`config.mk`:
```
export PLATFORM = asap7
export DESIGN_NAME = spi_slave_shifter
export DESIGN_NICKNAME = d
export VERILOG_FILES = /design/src/rtl/spi_slave_pkg.sv /design/src/rtl/spi_bit_counter.sv /design/src/rtl/spi_slave_shifter.sv
export SDC_FILE = /design/constraint.sdc
export NUM_CORES = 1
export LEC_CHECK = 0
export ABC_AREA = 1
export BUFFER_PORTS_ARGS = -buffer_cell BUFx2_ASAP7_75t_R
export CORE_MARGIN = 1
export CORE_UTILIZATION = 55
export CORNER = TC
export DETAILED_ROUTE_END_ITERATION = 12
export PLACE_DENSITY = 0.8
export SYNTH_ARGS = -nofsm -noshare
export SYNTH_HDL_FRONTEND = slang
export SYNTH_SLANG_ARGS = --single-unit
```
`constraint.sdc`:
```
# times in ps, capacitances in fF
create_clock -name SLK -period 550 [get_ports SLK]
set_input_delay 110 -clock SLK [delete_from_list [all_inputs] [get_ports SLK]]
set_output_delay 110 -clock SLK [all_outputs]
set_load 5 [all_outputs]
```
`src/rtl/spi_slave_pkg.sv`:
```
// Shared types and helpers for the SPI slave shift engine.
//   DEFAULT_DATA_W : default word width
//   PARITY_MAX_W   : widest word even_parity() accepts (callers zero-extend)
//   bit_order_e    : wire bit order
//   cnt_state_e    : bit counter state (IDLE between words, SHIFT mid-word)
package spi_slave_pkg;

  localparam int unsigned DEFAULT_DATA_W = 16;
  localparam int unsigned PARITY_MAX_W   = 64;

  typedef enum logic {
    MSB_FIRST = 1'b0,
    LSB_FIRST = 1'b1
  } bit_order_e;

  typedef enum logic {
    IDLE  = 1'b0,
    SHIFT = 1'b1
  } cnt_state_e;

  // 1 when the word has an odd number of ones, so word plus this bit is even.
  function automatic logic even_parity(input logic [PARITY_MAX_W-1:0] v);
    return ^v;
  endfunction

endpackage

```
`src/rtl/spi_bit_counter.sv`:
```
// Bit position tracker for the SPI slave: wraps at LEN, clears whenever
// chip-select is low, and counts completed words per frame (saturating).
// Ports:
//   clk, rst_n : SPI clock (posedge) and async active-low reset
//   en         : chip select; counter advances only when 1
//   first_c    : current bit position is 0 (combinational)
//   last_c     : current bit position is LEN-1 (combinational)
//   busy       : a word is partially shifted (state register decode)
//   word_cnt   : completed words in the current frame
module spi_bit_counter #(
  parameter int unsigned LEN    = 16,
  parameter int unsigned WCNT_W = 8
) (
  input  logic              clk,
  input  logic              rst_n,
  input  logic              en,
  output logic              first_c,
  output logic              last_c,
  output logic              busy,
  output logic [WCNT_W-1:0] word_cnt
);
  import spi_slave_pkg::*;

  localparam int unsigned CNT_W = (LEN > 1) ? $clog2(LEN) : 1;

  cnt_state_e        state, state_nxt;
  logic [CNT_W-1:0]  bit_cnt, cnt_nxt;
  logic [WCNT_W-1:0] wcnt_nxt;

  assign first_c = (bit_cnt == '0);
  assign last_c  = (bit_cnt == CNT_W'(LEN - 1));
  assign busy    = (state == SHIFT);

  // State, bit position and word count registers.
  always_ff @(posedge clk or negedge rst_n) begin
    if (!rst_n) begin
      state    <= IDLE;
      bit_cnt  <= '0;
      word_cnt <= '0;
    end else begin
      state    <= state_nxt;
      bit_cnt  <= cnt_nxt;
      word_cnt <= wcnt_nxt;
    end
  end

  // Next position: clear on CS low, wrap after the last bit, else advance.
  always_comb begin
    cnt_nxt   = bit_cnt;
    wcnt_nxt  = word_cnt;
    state_nxt = state;
    if (!en) begin
      cnt_nxt  = '0;
      wcnt_nxt = '0;
    end else if (last_c) begin
      cnt_nxt = '0;
      if (word_cnt != {WCNT_W{1'b1}}) begin
        wcnt_nxt = word_cnt + WCNT_W'(1);
      end
    end else begin
      cnt_nxt = bit_cnt + CNT_W'(1);
    end
    state_nxt = (cnt_nxt != '0) ? SHIFT : IDLE;
  end

endmodule

```
`src/rtl/spi_slave_shifter.sv`:
```
// Full-duplex SPI slave shift engine clocked by the SPI clock SLK and gated
// by active-high CS. Shifts tx_data out on MISO while assembling rx_data from
// MOSI; words may run back-to-back within one CS frame.
// Optional feature macro SPI_SLAVE_PARITY_EN: appends an even-parity bit to
// every word in both directions and adds the rx_perr output.
// Ports:
//   SLK, rst   : SPI clock (posedge) and async active-low reset
//   CS, MOSI   : chip select and serial input from the master
//   tx_data    : word to send, captured at the first bit of each word
//   MISO       : registered serial output
//   tx_load    : pulse, tx_data captured on this edge
//   rx_data    : last complete received word
//   rx_valid   : pulse, rx_data updated on this edge
//   busy       : word partially shifted
//   word_cnt   : completed words in this frame, saturating
//   rx_perr    : (parity build) received parity mismatch, updated with rx_valid
// even_parity() covers words up to PARITY_MAX_W bits.
module spi_slave_shifter #(
  parameter int unsigned DATA_W    = spi_slave_pkg::DEFAULT_DATA_W,
  parameter bit          LSB_FIRST = 1'b0,
  parameter int unsigned WCNT_W    = 8
) (
  input  logic              SLK,
  input  logic              rst,
  input  logic              CS,
  input  logic              MOSI,
  input  logic [DATA_W-1:0] tx_data,
  output logic              MISO,
  output logic              tx_load,
  output logic [DATA_W-1:0] rx_data,
  output logic              rx_valid,
  output logic              busy,
  output logic [WCNT_W-1:0] word_cnt
`ifdef SPI_SLAVE_PARITY_EN
  ,
  output logic              rx_perr
`endif
);
  import spi_slave_pkg::*;

  localparam bit_order_e ORDER = LSB_FIRST ? spi_slave_pkg::LSB_FIRST
                                           : spi_slave_pkg::MSB_FIRST;
`ifdef SPI_SLAVE_PARITY_EN
  localparam int unsigned LEN = DATA_W + 1;
`else
  localparam int unsigned LEN = DATA_W;
`endif

  logic              first_c, last_c;
  logic [DATA_W-1:0] tx_sr, rx_sr;
  logic              tx_head_c, tx_nbit_c;
  logic [DATA_W-1:0] tx_rest_c, tx_adv_c, rx_shift_c;
`ifdef SPI_SLAVE_PARITY_EN
  logic              tx_par;
`endif

  spi_bit_counter #(
    .LEN    (LEN),
    .WCNT_W (WCNT_W)
  ) u_cnt (
    .clk      (SLK),
    .rst_n    (rst),
    .en       (CS),
    .first_c  (first_c),
    .last_c   (last_c),
    .busy     (busy),
    .word_cnt (word_cnt)
  );

  // Bit-order dependent taps and shifts for both directions.
  always_comb begin
    if (ORDER == spi_slave_pkg::LSB_FIRST) begin
      tx_head_c  = tx_data[0];
      tx_rest_c  = {1'b0, tx_data[DATA_W-1:1]};
      tx_nbit_c  = tx_sr[0];
      tx_adv_c   = {1'b0, tx_sr[DATA_W-1:1]};
      rx_shift_c = {MOSI, rx_sr[DATA_W-1:1]};
    end else begin
      tx_head_c  = tx_data[DATA_W-1];
      tx_rest_c  = {tx_data[DATA_W-2:0], 1'b0};
      tx_nbit_c  = tx_sr[DATA_W-1];
      tx_adv_c   = {tx_sr[DATA_W-2:0], 1'b0};
      rx_shift_c = {rx_sr[DATA_W-2:0], MOSI};
    end
  end

  // Shift datapath; CS low idles the wire but keeps the last rx_data.
  always_ff @(posedge SLK or negedge rst) begin
    if (!rst) begin
      MISO     <= 1'b0;
      tx_load  <= 1'b0;
      rx_data  <= '0;
      rx_valid <= 1'b0;
      tx_sr    <= '0;
      rx_sr    <= '0;
`ifdef SPI_SLAVE_PARITY_EN
      tx_par   <= 1'b0;
      rx_perr  <= 1'b0;
`endif
    end else if (!CS) begin
      MISO     <= 1'b0;
      tx_load  <= 1'b0;
      rx_valid <= 1'b0;
    end else begin
      tx_load  <= first_c;
      rx_valid <= last_c;

      if (first_c) begin
        MISO  <= tx_head_c;
        tx_sr <= tx_rest_c;
`ifdef SPI_SLAVE_PARITY_EN
        tx_par <= even_parity(PARITY_MAX_W'(tx_data));
`endif
      end
`ifdef SPI_SLAVE_PARITY_EN
      else if (last_c) begin
        MISO <= tx_par;
      end
`endif
      else begin
        MISO  <= tx_nbit_c;
        tx_sr <= tx_adv_c;
      end

`ifdef SPI_SLAVE_PARITY_EN
      // The trailing bit is parity: the data word is already complete in rx_sr.
      if (last_c) begin
        rx_data <= rx_sr;
        rx_perr <= MOSI ^ even_parity(PARITY_MAX_W'(rx_sr));
      end else begin
        rx_sr <= rx_shift_c;
      end
`else
      rx_sr <= rx_shift_c;
      if (last_c) begin
        rx_data <= rx_shift_c;
      end
`endif
    end
  end

endmodule

```
==> metrics, run 1 <==
vias in the first global route=2666; Yosys cell types=24; Synthesis Warnings=1; DIE AREA=122 um^2; critical path peak fanout=31; final setup margin=198 ps; Crit Path Class=register to register; fraction of layout cells with a size suffix above 1=31.3%; WP data required=610 ps; first drt pass iteration count=3; DIE WIDTH=11.1 um; initial DRC count=81; port bufs=47; GP Congestion=0.523; Buf/Inv on CP=2; DRC viols=0; Synth Instances=292; Slew @ Worst Pin=282 ps; worst slack, placed=153 ps; Clock Latency Late Sink=65 ps; main combinational cell family by area after synthesis=compound AO/OA/AOI/OAI gates; crit path max-delay cell type=NAND3x1; asr flop ratio synth=100%; buffer type at the clock tree root=BUFx2; Slew headroom=around an eighth; top cells by count, synth=DFFASRHQNx1, INVx1, OAI21x1; Hold WC Path Type=register to register; startpoint types=register; Worst EP arrival=412 ps; XOR/XNOR share of the synthesized area=0.711%; CTS resizes=0; DR WL/cell=1.49 um; Setup Buffers After CTS=0; area of the mapped netlist=45.1 um^2; Compound-Gate Fraction of Synth Area=20.8%; RSZ-0062 raised after global routing=false; Seq/Total Area, Yosys=52.1%; setup TNS=0 ps; Adder-Cell Fraction of Synth Area=0%; worst-path cell chain=AND2x2, NAND3x1, INVx1, NAND2x1, INVx2, AO21x1; Total Nets Final=418; P_leak=between 30 and 40 nW; ANT cells=0; Final period util=between 60% and 70%; first-pass GRT wire length=1.23 mm; area leader, netlist=DFFASRHQNx1; FF+latch area=23.5 um^2; P per Cell Area=5090 nW/um^2; top_reg_cell synth=DFFASRHQNx1; Post-Route WL=697 um; Starting Density=56.1%; design area=between 50 and 60 um^2; All-Layer GR Usage=7.73%; final setup fails=0; clock slew at reported path FFs=36 ps; post-layout util=66.7%; max_cap viols=0; DRT antenna net count=0; vias per inst=5.98; placed cell area=51.7 um^2; Final min period=352 ps; maximum VDD drop=1.52 mV; count leader, synth=DFFASRHQNx1; clock skew=roughly 7.3 ps; Max Slew Vio Count=0; filler instances=445; HPWL Detailed=484 um; status=complete, no violations; Top Family by Delay on Critical Path=simple AND/OR/NAND/NOR gates; simple-gate share of the synthesized area=a little under 20%; H-tree levels=3; IO Count=48; Avg Synthesized Cell Area=0.154 um^2; post-synth top area share=52.1%; Core Area=80.4 um^2; vias=2803; crit end category=register; Synth Register Bits=62; largest net degree at the start of global routing=40; cts hold-fix bufs=0; Inst Count DP=453; chip height=11.1 um; Area contributors post-synth=DFFASRHQNx1, OAI21x1, AOI21x1, NAND2x1, AO21x1; GR Overflow Total=0; worst-case clock buffer depth=2; final hold violation count=0; Rows=33; Cell Count, Final, Fillers Out=between 400 and 500; CTS tree=done; f_max=2840 MHz; area grow syn2layout=18.9%; CP max stage delay=about 120 ps; area of the multi-input gates=18.4 um^2; clk sinks=between 60 and 70; CTS Buf Count=9
[path summary, 6_finish.rpt]
| check | slack, ps | cells after the start | startpoint | to |
|---|---|---|---|---|
| min | 54 | 1 | rx_data[0] | rx_data[0] |
| max reg2reg | 198 | 6 | u_cnt.bit_cnt[0] | tx_sr[1] |
| max in group asynchronous | 382 | 2 | rst | rx_data[10] |
| max | 198 | 6 | u_cnt.bit_cnt[0] | tx_sr[1] |
| min reg2reg | 54 | 1 | rx_data[0] | rx_data[0] |
| min in group asynchronous | 57 | 1 | rst | u_cnt.word_cnt[4] |
[metal layers]
metal | wire, um | track usage (%) | vias to the layer above
M7 | 0 | 0 | -
M2 | 252 | 17.3 | 1543
M1 | - | - | 1071
M6 | 0 | 0 | 0
M4 | 61 | 2.76 | 36
M3 | 354 | 14.9 | 153
M5 | 28 | 3.31 | 0
[where the power goes]
group | total, mW | internal [mW] | switching (mW)
combinational | 0.0535 | 0.0218 | 0.0317
clock | 0.0882 | 0.0309 | 0.0573
sequential | 0.131 | 0.120 | 0.0112
[layout make-up]
class	count	area share, %
flip-flops and latches	62	43.8
multi-input cells	179	34.3
repair buffers	49	6.72
tie cells	62	5.06
well taps	66	3.59
inverters	35	2.94
clock inverters	6	1.93
clock buffers	10	1.60
[layout by cell type, fill, tap and decap left out]
cell and count:
AND2x2 17, AND3x1 1, AO21x1 21, AOI21x1 19
BUFx10 1, BUFx2 56, BUFx3 2, CKINVDCx5p33 2
DFFASRHQNx1 62, INVx1 32, INVx2 3, INVx4 2
INVx5 1, INVx6 1, NAND2x1 24, NAND2x2 4
NAND3x1 1, NOR2x1 21, NOR2x2 3, NOR3x1 3
NOR3x2 1, OA21x2 17, OAI21x1 31, OR2x2 14
TIEHIx1 62, XOR2x2 2
[cells by family after synthesis]
group | count (synthesis)
buffers and inverters | 50
other | 1
flip-flops | 62
AND/OR/NAND/NOR | 89
XOR/XNOR | 2
AO/OA/AOI/OAI | 88
[sequential cells by signal, summed over array words and instances, names as in the netlist]
name / flops
MISO: 1
rx_data: 16
rx_sr: 15
rx_valid: 1
tx_load: 1
tx_sr: 15
u_cnt.bit_cnt: 4
u_cnt.busy: 1
u_cnt.word_cnt: 8
[through the flow]
stage                     total power [mW]  hold slack (ps)
final                                0.273             53.7
after global routing                 0.283             52.8
after CTS                            0.275             54.4
after detailed placement             0.189             57.1
after global placement               0.188             56.7
after floorplan                      0.177             54.8
[worst reg2reg max path, delay by kind of cell (launching register included)]
family	cells	stage delay, ps
simple gates	3	181
flops	1	91
buf+inv	2	55
compound gates	1	22
(Power assumes the default switching activity.)
==> inputs of run 2 (changes only) <==
Settings changed: ABC_AREA 1 to 0.
Clock period 550 ps to 350 ps, I/O delays scaled along.
==> run 2 against run 1 <==
  * Area after synthesis decreased by 5.5%
  * Die area decreased by 4.5%
  * Worst hold slack got worse by 38 ps
  * Sequential share of layout area increased by 2.3 points
  * Wire length decreased by 6.7%
  * Core utilization increased by 0.62 points
==> metrics, run 2 <==
max_cap viols=0 (unchanged); f_max=3480 MHz (+22%); largest registers=rx_data (16), rx_sr (15), tx_sr (15); filler instances=437 (-1.8%); chip height=10.8 um (-2.3%); largest net degree at the start of global routing=45 (+13%); Starting Density=56.4% (+0.28 points); DRT antenna net count=0 (unchanged); P_leak=32.9 nW (-2.6%); vias per inst=6.11 (+2.2%); Hold WC Path Type=input pin to async pin; top cells by count, synth=DFFASRHQNx1, INVx1, AOI21x1; Worst EP arrival=330 ps (-82 ps); Final period util=82.2% (+18 points); overall power=421 uW (+54%); crit path max-delay cell type=AND4x2; top_reg_cell synth=DFFASRHQNx1; Max Slew Vio Count=0 (unchanged); Setup Buffers After CTS=0 (unchanged); port bufs=47 (unchanged); clk sinks=62 (unchanged); Avg Synthesized Cell Area=0.159 um^2 (+2.6%); final setup fails=0 (unchanged); All-Layer GR Usage=7.54% (-0.19 points); buffer type at the clock tree root=BUFx2; placed cell area=49.4 um^2 (-4.4%); clock slew at reported path FFs=32 ps (-4 ps); DRC viols=0 (unchanged); crit end category=register; H-tree levels=3 (unchanged); Worst R2R Path Depth=4 (-2); CTS tree=done; P per Cell Area=8280 nW/um^2 (+62%); Synth Register Bits=62 (unchanged); worst-case clock buffer depth=2 (unchanged); Rows=32 (-3.0%); routing usage on M3=14.3% (-0.59 points); CTS Buf Count=9 (unchanged); post-synth top area share=55.1% (+3.0 points); DR WL/cell=1.46 um (-1.9%); max FFs per register=16 (unchanged); WP depth=4 (-2); asr flop ratio synth=100% (unchanged); Slew headroom=57.4% (+45 points); DIE AREA=117 um^2 (-4.5%); Total Nets Final=397 (-5.0%); status=complete, no violations; Yosys cell types=29 (+21%); startpoint types=register; area of the mapped netlist=42.6 um^2 (-5.5%); ANT cells=0 (unchanged); DIE WIDTH=10.8 um (-2.3%); Buf/Inv on CP=0 (-2); Slew @ Worst Pin=136 ps (-145 ps); GR Overflow Total=0 (unchanged); Final min period=288 ps (-64.6 ps); IO Count=48 (unchanged); first-pass GRT wire length=1.12 mm (-8.8%); simple-gate share of the synthesized area=16.4% (-2.8 points); Top Family by Delay on Critical Path=simple AND/OR/NAND/NOR gates; vias=2723 (-2.9%); maximum VDD drop=2.20 mV (+44%); Compound-Gate Fraction of Synth Area=19.9% (-0.92 points); Adder-Cell Fraction of Synth Area=0% (unchanged); vias in the first global route=2558 (-4.1%); final hold violation count=0 (unchanged); main combinational cell family by area after synthesis=compound AO/OA/AOI/OAI gates; M2 Use GR=16.3% (-0.93 points); first drt pass iteration count=3 (unchanged); setup TNS=0 ps (unchanged); RSZ-0062 raised after global routing=false; Synthesis Warnings=1 (unchanged); Top reg by flops=rx_data; CP max stage delay=101 ps (-17 ps); commonest cells after routing, fill and taps aside=DFFASRHQNx1, TIEHIx1, BUFx2, INVx1, AOI21x1; worst-path cell chain=AND4x2, NAND2x1, OA211x2, AOI21x1; critical path peak fanout=32 (+3.2%); Post-Route WL=650 um (-6.7%); area leader, netlist=DFFASRHQNx1; fraction of layout cells with a size suffix above 1=33.5% (+2.2 points); GP Congestion=0.522 (-0.19%); Crit Path Class=register to register; count leader, synth=DFFASRHQNx1; area grow syn2layout=19.4%; design area=50.9 um^2 (-5.1%); GRT busiest layer=M2; HPWL Detailed=464 um (-4.1%); GR Layer Usage M4=3.10% (+0.34 points); clock skew=6.79 ps (-0.508 ps); Seq/Total Area, Yosys=55.1% (+3.0 points); Area contributors post-synth=DFFASRHQNx1, AOI21x1, NAND2x1, OA21x2, AND2x2; Synth Instances=269 (-7.9%); XOR/XNOR share of the synthesized area=0.752% (+0.041 points); CTS resizes=0 (unchanged); Clock Latency Late Sink=63 ps (about the same); WP data required=392 ps (-218 ps); initial DRC count=92 (+14%); Core Area=75.6 um^2 (-5.9%); cts hold-fix bufs=0 (unchanged)
==> run 2: changes by cell type after synthesis, sizes merged, moves of 5 or more <==
cell   before  now
OR4         0    5
AOI21      19   31
OR2        14    1
OAI21      31    3
OR3         0    7
AND3        1    7
OA211       0   15
NOR2       24    4
AO21       21    7
==> run 2: path summary, 6_finish.rpt <==
kind | startpoint | end | slack (ps)
hold / removal | rst | u_cnt.word_cnt[2] | 16
setup reg to reg | u_cnt.bit_cnt[0] | tx_sr[7] | 62
setup / recovery | u_cnt.bit_cnt[0] | tx_sr[7] | 62
hold reg to reg | tx_sr[14] | tx_sr[14] | 56
max in group asynchronous | rst | rx_data[4] | 237
min in group SLK | MOSI | rx_sr[0] | 20
==> run 2: layout make-up <==
| cell class | count | area [um^2] | share of cell area (%) |
|---|---|---|---|
| repair buffers | 52 | 3.92 | 7.70 |
| clock buffers | 12 | 1.14 | 2.23 |
| well taps | 64 | 1.87 | 3.67 |
| tie cells | 62 | 2.71 | 5.33 |
| inverters | 35 | 1.60 | 3.15 |
| clock inverters | 4 | 0.335 | 0.659 |
| multi-input cells | 155 | 15.8 | 31.1 |
| flip-flops and latches | 62 | 23.5 | 46.2 |
==> run 2: routing by layer <==
metal / vias to the layer above / wire (um)
M2: 1532 / 242
M5: 0 / 34
M3: 122 / 317
M6: 0 / 0
M7: - / 0
M4: 35 / 56
M1: 1034 / -
==> run 2: metrics by stage <==
stage	utilization (%)	std cells	hold slack (ps)	setup WS, ps
5_1_grt	67.4	446	16.0	53.7
3_3_place_gp	65.4	430	57.6	72.3
3_5_place_dp	65.4	430	57.5	65.5
6_report	67.4	446	16.1	62.3
2_1_floorplan	-	330	48.8	97.0
4_1_cts	67.4	446	18.4	64.4
==> run 2: cell families after synthesis <==
family | count (synthesis)
and+or+nand+nor | 77
other | 1
AOI/OAI and AO/OA | 76
DFF | 62
buffers and inverters | 51
xor gates and xnor gates | 2
==> run 2: where the power goes <==
group	internal [mW]	switching [mW]
sequential	0.191	0.0189
clock	0.0577	0.0794
combinational	0.0318	0.0429
total	0.280	0.141
==> inputs of run 3 (changes only) <==
Settings changed: CORE_UTILIZATION 55 to 52.
Clock period 350 ps to 247 ps, I/O delays scaled along.
==> run 3 against run 2 <==
  * Die area grew 4.7%
  * Global-route usage grew 0.10 points
  * Sequential cell count is the same
  * Cell count grew 6.1%
  * Critical path depth grew 1
  * Power grew 45%
  * First-iteration DRC count shrank 42%
  * Setup slack lost 61 ps
  * Critical endpoint is now u_cnt.word_cnt[0]
  * Highest routed layer unchanged
==> metrics, run 3 (synthesis gave the netlist of run 2 again) <==
status=complete, no violations; routed length on M2=247 um (+2.1%); Final min period=246 ps (-42.0 ps); Slew @ Worst Pin=84.8 ps (-51.6 ps); Slew headroom=73.5% (+16 points); Cell Count, Final, Fillers Out=473 (+6.1%); sequential power share=48.5% (-1.2 points); max FFs per register=16 (unchanged); final setup fails=0 (unchanged); vias=2869 (+5.4%); P_leak=39.5 nW (+20%); RSZ-0062 raised after global routing=true; design area=53.8 um^2 (+5.8%); M3 Wirelength=367 um (+16%); clock slew at reported path FFs=33 ps (about the same); Internal Pwr Total=415 uW (+48%); ANT cells=0 (unchanged); DR WL/cell=1.53 um (+4.9%); clk sinks=62 (unchanged); DRT antenna net count=0 (unchanged); placed cell area=51.1 um^2 (+3.3%); worst-case clock buffer depth=2 (unchanged); Crit Path Class=register to register; DRC viols=0 (unchanged); filler instances=429 (-1.8%); vias in the first global route=2791 (+9.1%); f_max=4070 MHz (+17%); CTS Buf Count=9 (unchanged); All-Layer GR Usage=7.64% (+0.10 points); buffer type at the clock tree root=BUFx2; startpoint types=register; final setup margin=1.36 ps (-61.0 ps); Post-Route WL=723 um (+11%); first drt pass iteration count=4 (+1); area grow syn2layout=26.3%; first-pass GRT wire length=1.21 mm (+8.1%); IO Count=48 (unchanged); combinational share of power=18.7% (+1.0 points); Worst EP arrival=296 ps (-34 ps); port bufs=47 (unchanged); largest net degree at the start of global routing=45 (unchanged); overall power=609 uW (+45%); Clk pwr share=32.8% (+0.3 points); initial DRC count=53 (-42%); commonest cells after routing, fill and taps aside=DFFASRHQNx1, TIEHIx1, BUFx2, INVx1, AOI21x1; Inst Count DP=445 (+3.5%); largest registers=rx_data (16), rx_sr (15), tx_sr (15); maximum VDD drop=3.09 mV (+41%); WP data required=297 ps (-95 ps); max_cap viols=0 (unchanged); DIE WIDTH=11.1 um (+2.3%); vias per inst=6.07 (-0.65%); H-tree levels=3 (unchanged); fraction of layout cells with a size suffix above 1=38.1% (+4.6 points); P per Cell Area=11300 nW/um^2 (+37%); CTS tree=done; DR WL M4=81 um (+45%); GP Congestion=0.515 (-1.2%); GR Overflow Total=0 (unchanged); HPWL Detailed=508 um (+9.5%); Hold WC Path Type=input pin to async pin; top routing layer used=M5; Final period util=99.5% (+17 points); DIE AREA=122 um^2 (+4.7%); Top reg by flops=rx_data; Core Area=80.4 um^2 (+6.3%); Max Slew Vio Count=0 (unchanged); worst slack, placed=12.4 ps (-53.1 ps); Sw Pwr=194 uW (+38%); Clock Latency Late Sink=62 ps (about the same); Total Nets Final=422 (+6.3%); critical path peak fanout=5 (-84%); Rows=33 (+3.1%); clock skew=5.33 ps (-1.45 ps); Starting Density=53.1% (-3.3 points); final hold violation count=0 (unchanged); switch share=31.9% (-1.6 points); Hold Slack=5.96 ps (-10.1 ps); crit end category=register; chip height=11.1 um (+2.3%)
run 3: cell count changes in the layout (fill, tap and decap cells not counted), sizes merged:
cell	before	now
BUF	64	91
INV	39	37
run 3: layer usage:
| metal | vias to the layer above | GRT usage, % |
|---|---|---|
| M1 | 1084 | - |
| M2 | 1563 | 16.1 |
| M3 | 189 | 15.5 |
| M4 | 33 | 2.53 |
| M5 | 0 | 3.55 |
| M6 | 0 | 0 |
| M7 | - | 0 |
run 3: through the flow:
stage	utilization, %	setup TNS [ps]
floorplan	-	-11.5
global placement	63.5	0
detailed placement	63.5	0
CTS	66.3	0
global route	67.0	-5.26
finish	67.0	0
run 3: worst max-delay path, cell delays in order (launching register included):
cell         delay, ps
DFFASRHQNx1         68
BUFx3               29
OR4x1               41
OA211x2             42
XNOR2x2             33
AND2x2              19
run 3: repair_timing:
item                       CTS  global route
hold endpoints to repair    19             0
pin swaps                    0             0
hold buffers                 2             0
setup endpoints to repair    6             5
gates cloned                 0             0
resized for setup            1            11
setup buffers                6             4
run 3: final cells by class:
type | instances | area (um^2) | share of cell area, %
Timing Repair Buffer | 77 | 6.68 | 12.4
Clock inverter | 2 | 0.146 | 0.271
Tie cell | 62 | 2.71 | 5.04
Inverter | 35 | 1.66 | 3.09
Clock buffer | 14 | 1.39 | 2.57
Multi-Input combinational cell | 155 | 15.8 | 29.4
Sequential cell | 62 | 23.5 | 43.7
Tap cell | 66 | 1.92 | 3.57
run 3: worst paths after layout:
path                                        start  slack, ps  cells after the start                 to
worst max-delay path            u_cnt.word_cnt[4]          1                      5  u_cnt.word_cnt[0]
worst min-delay path                          rst          6                      2         rx_data[3]
worst max register to register  u_cnt.word_cnt[4]          1                      5  u_cnt.word_cnt[0]
worst min register to register           tx_sr[8]         56                      1           tx_sr[8]
max in group asynchronous                     rst        149                      3          tx_sr[10]
min in group SLK                       tx_data[0]         15                      3           tx_sr[1]
run 3: power by group through the flow:
stage          sequential [mW]  clock [mW]  combinational (mW)
3_5_place_dp             0.303           0               0.114
6_report                 0.296       0.200               0.114
2_1_floorplan            0.300           0              0.0873
4_1_cts                  0.296       0.202               0.114
3_3_place_gp             0.302           0               0.112
5_1_grt                  0.297       0.212               0.121
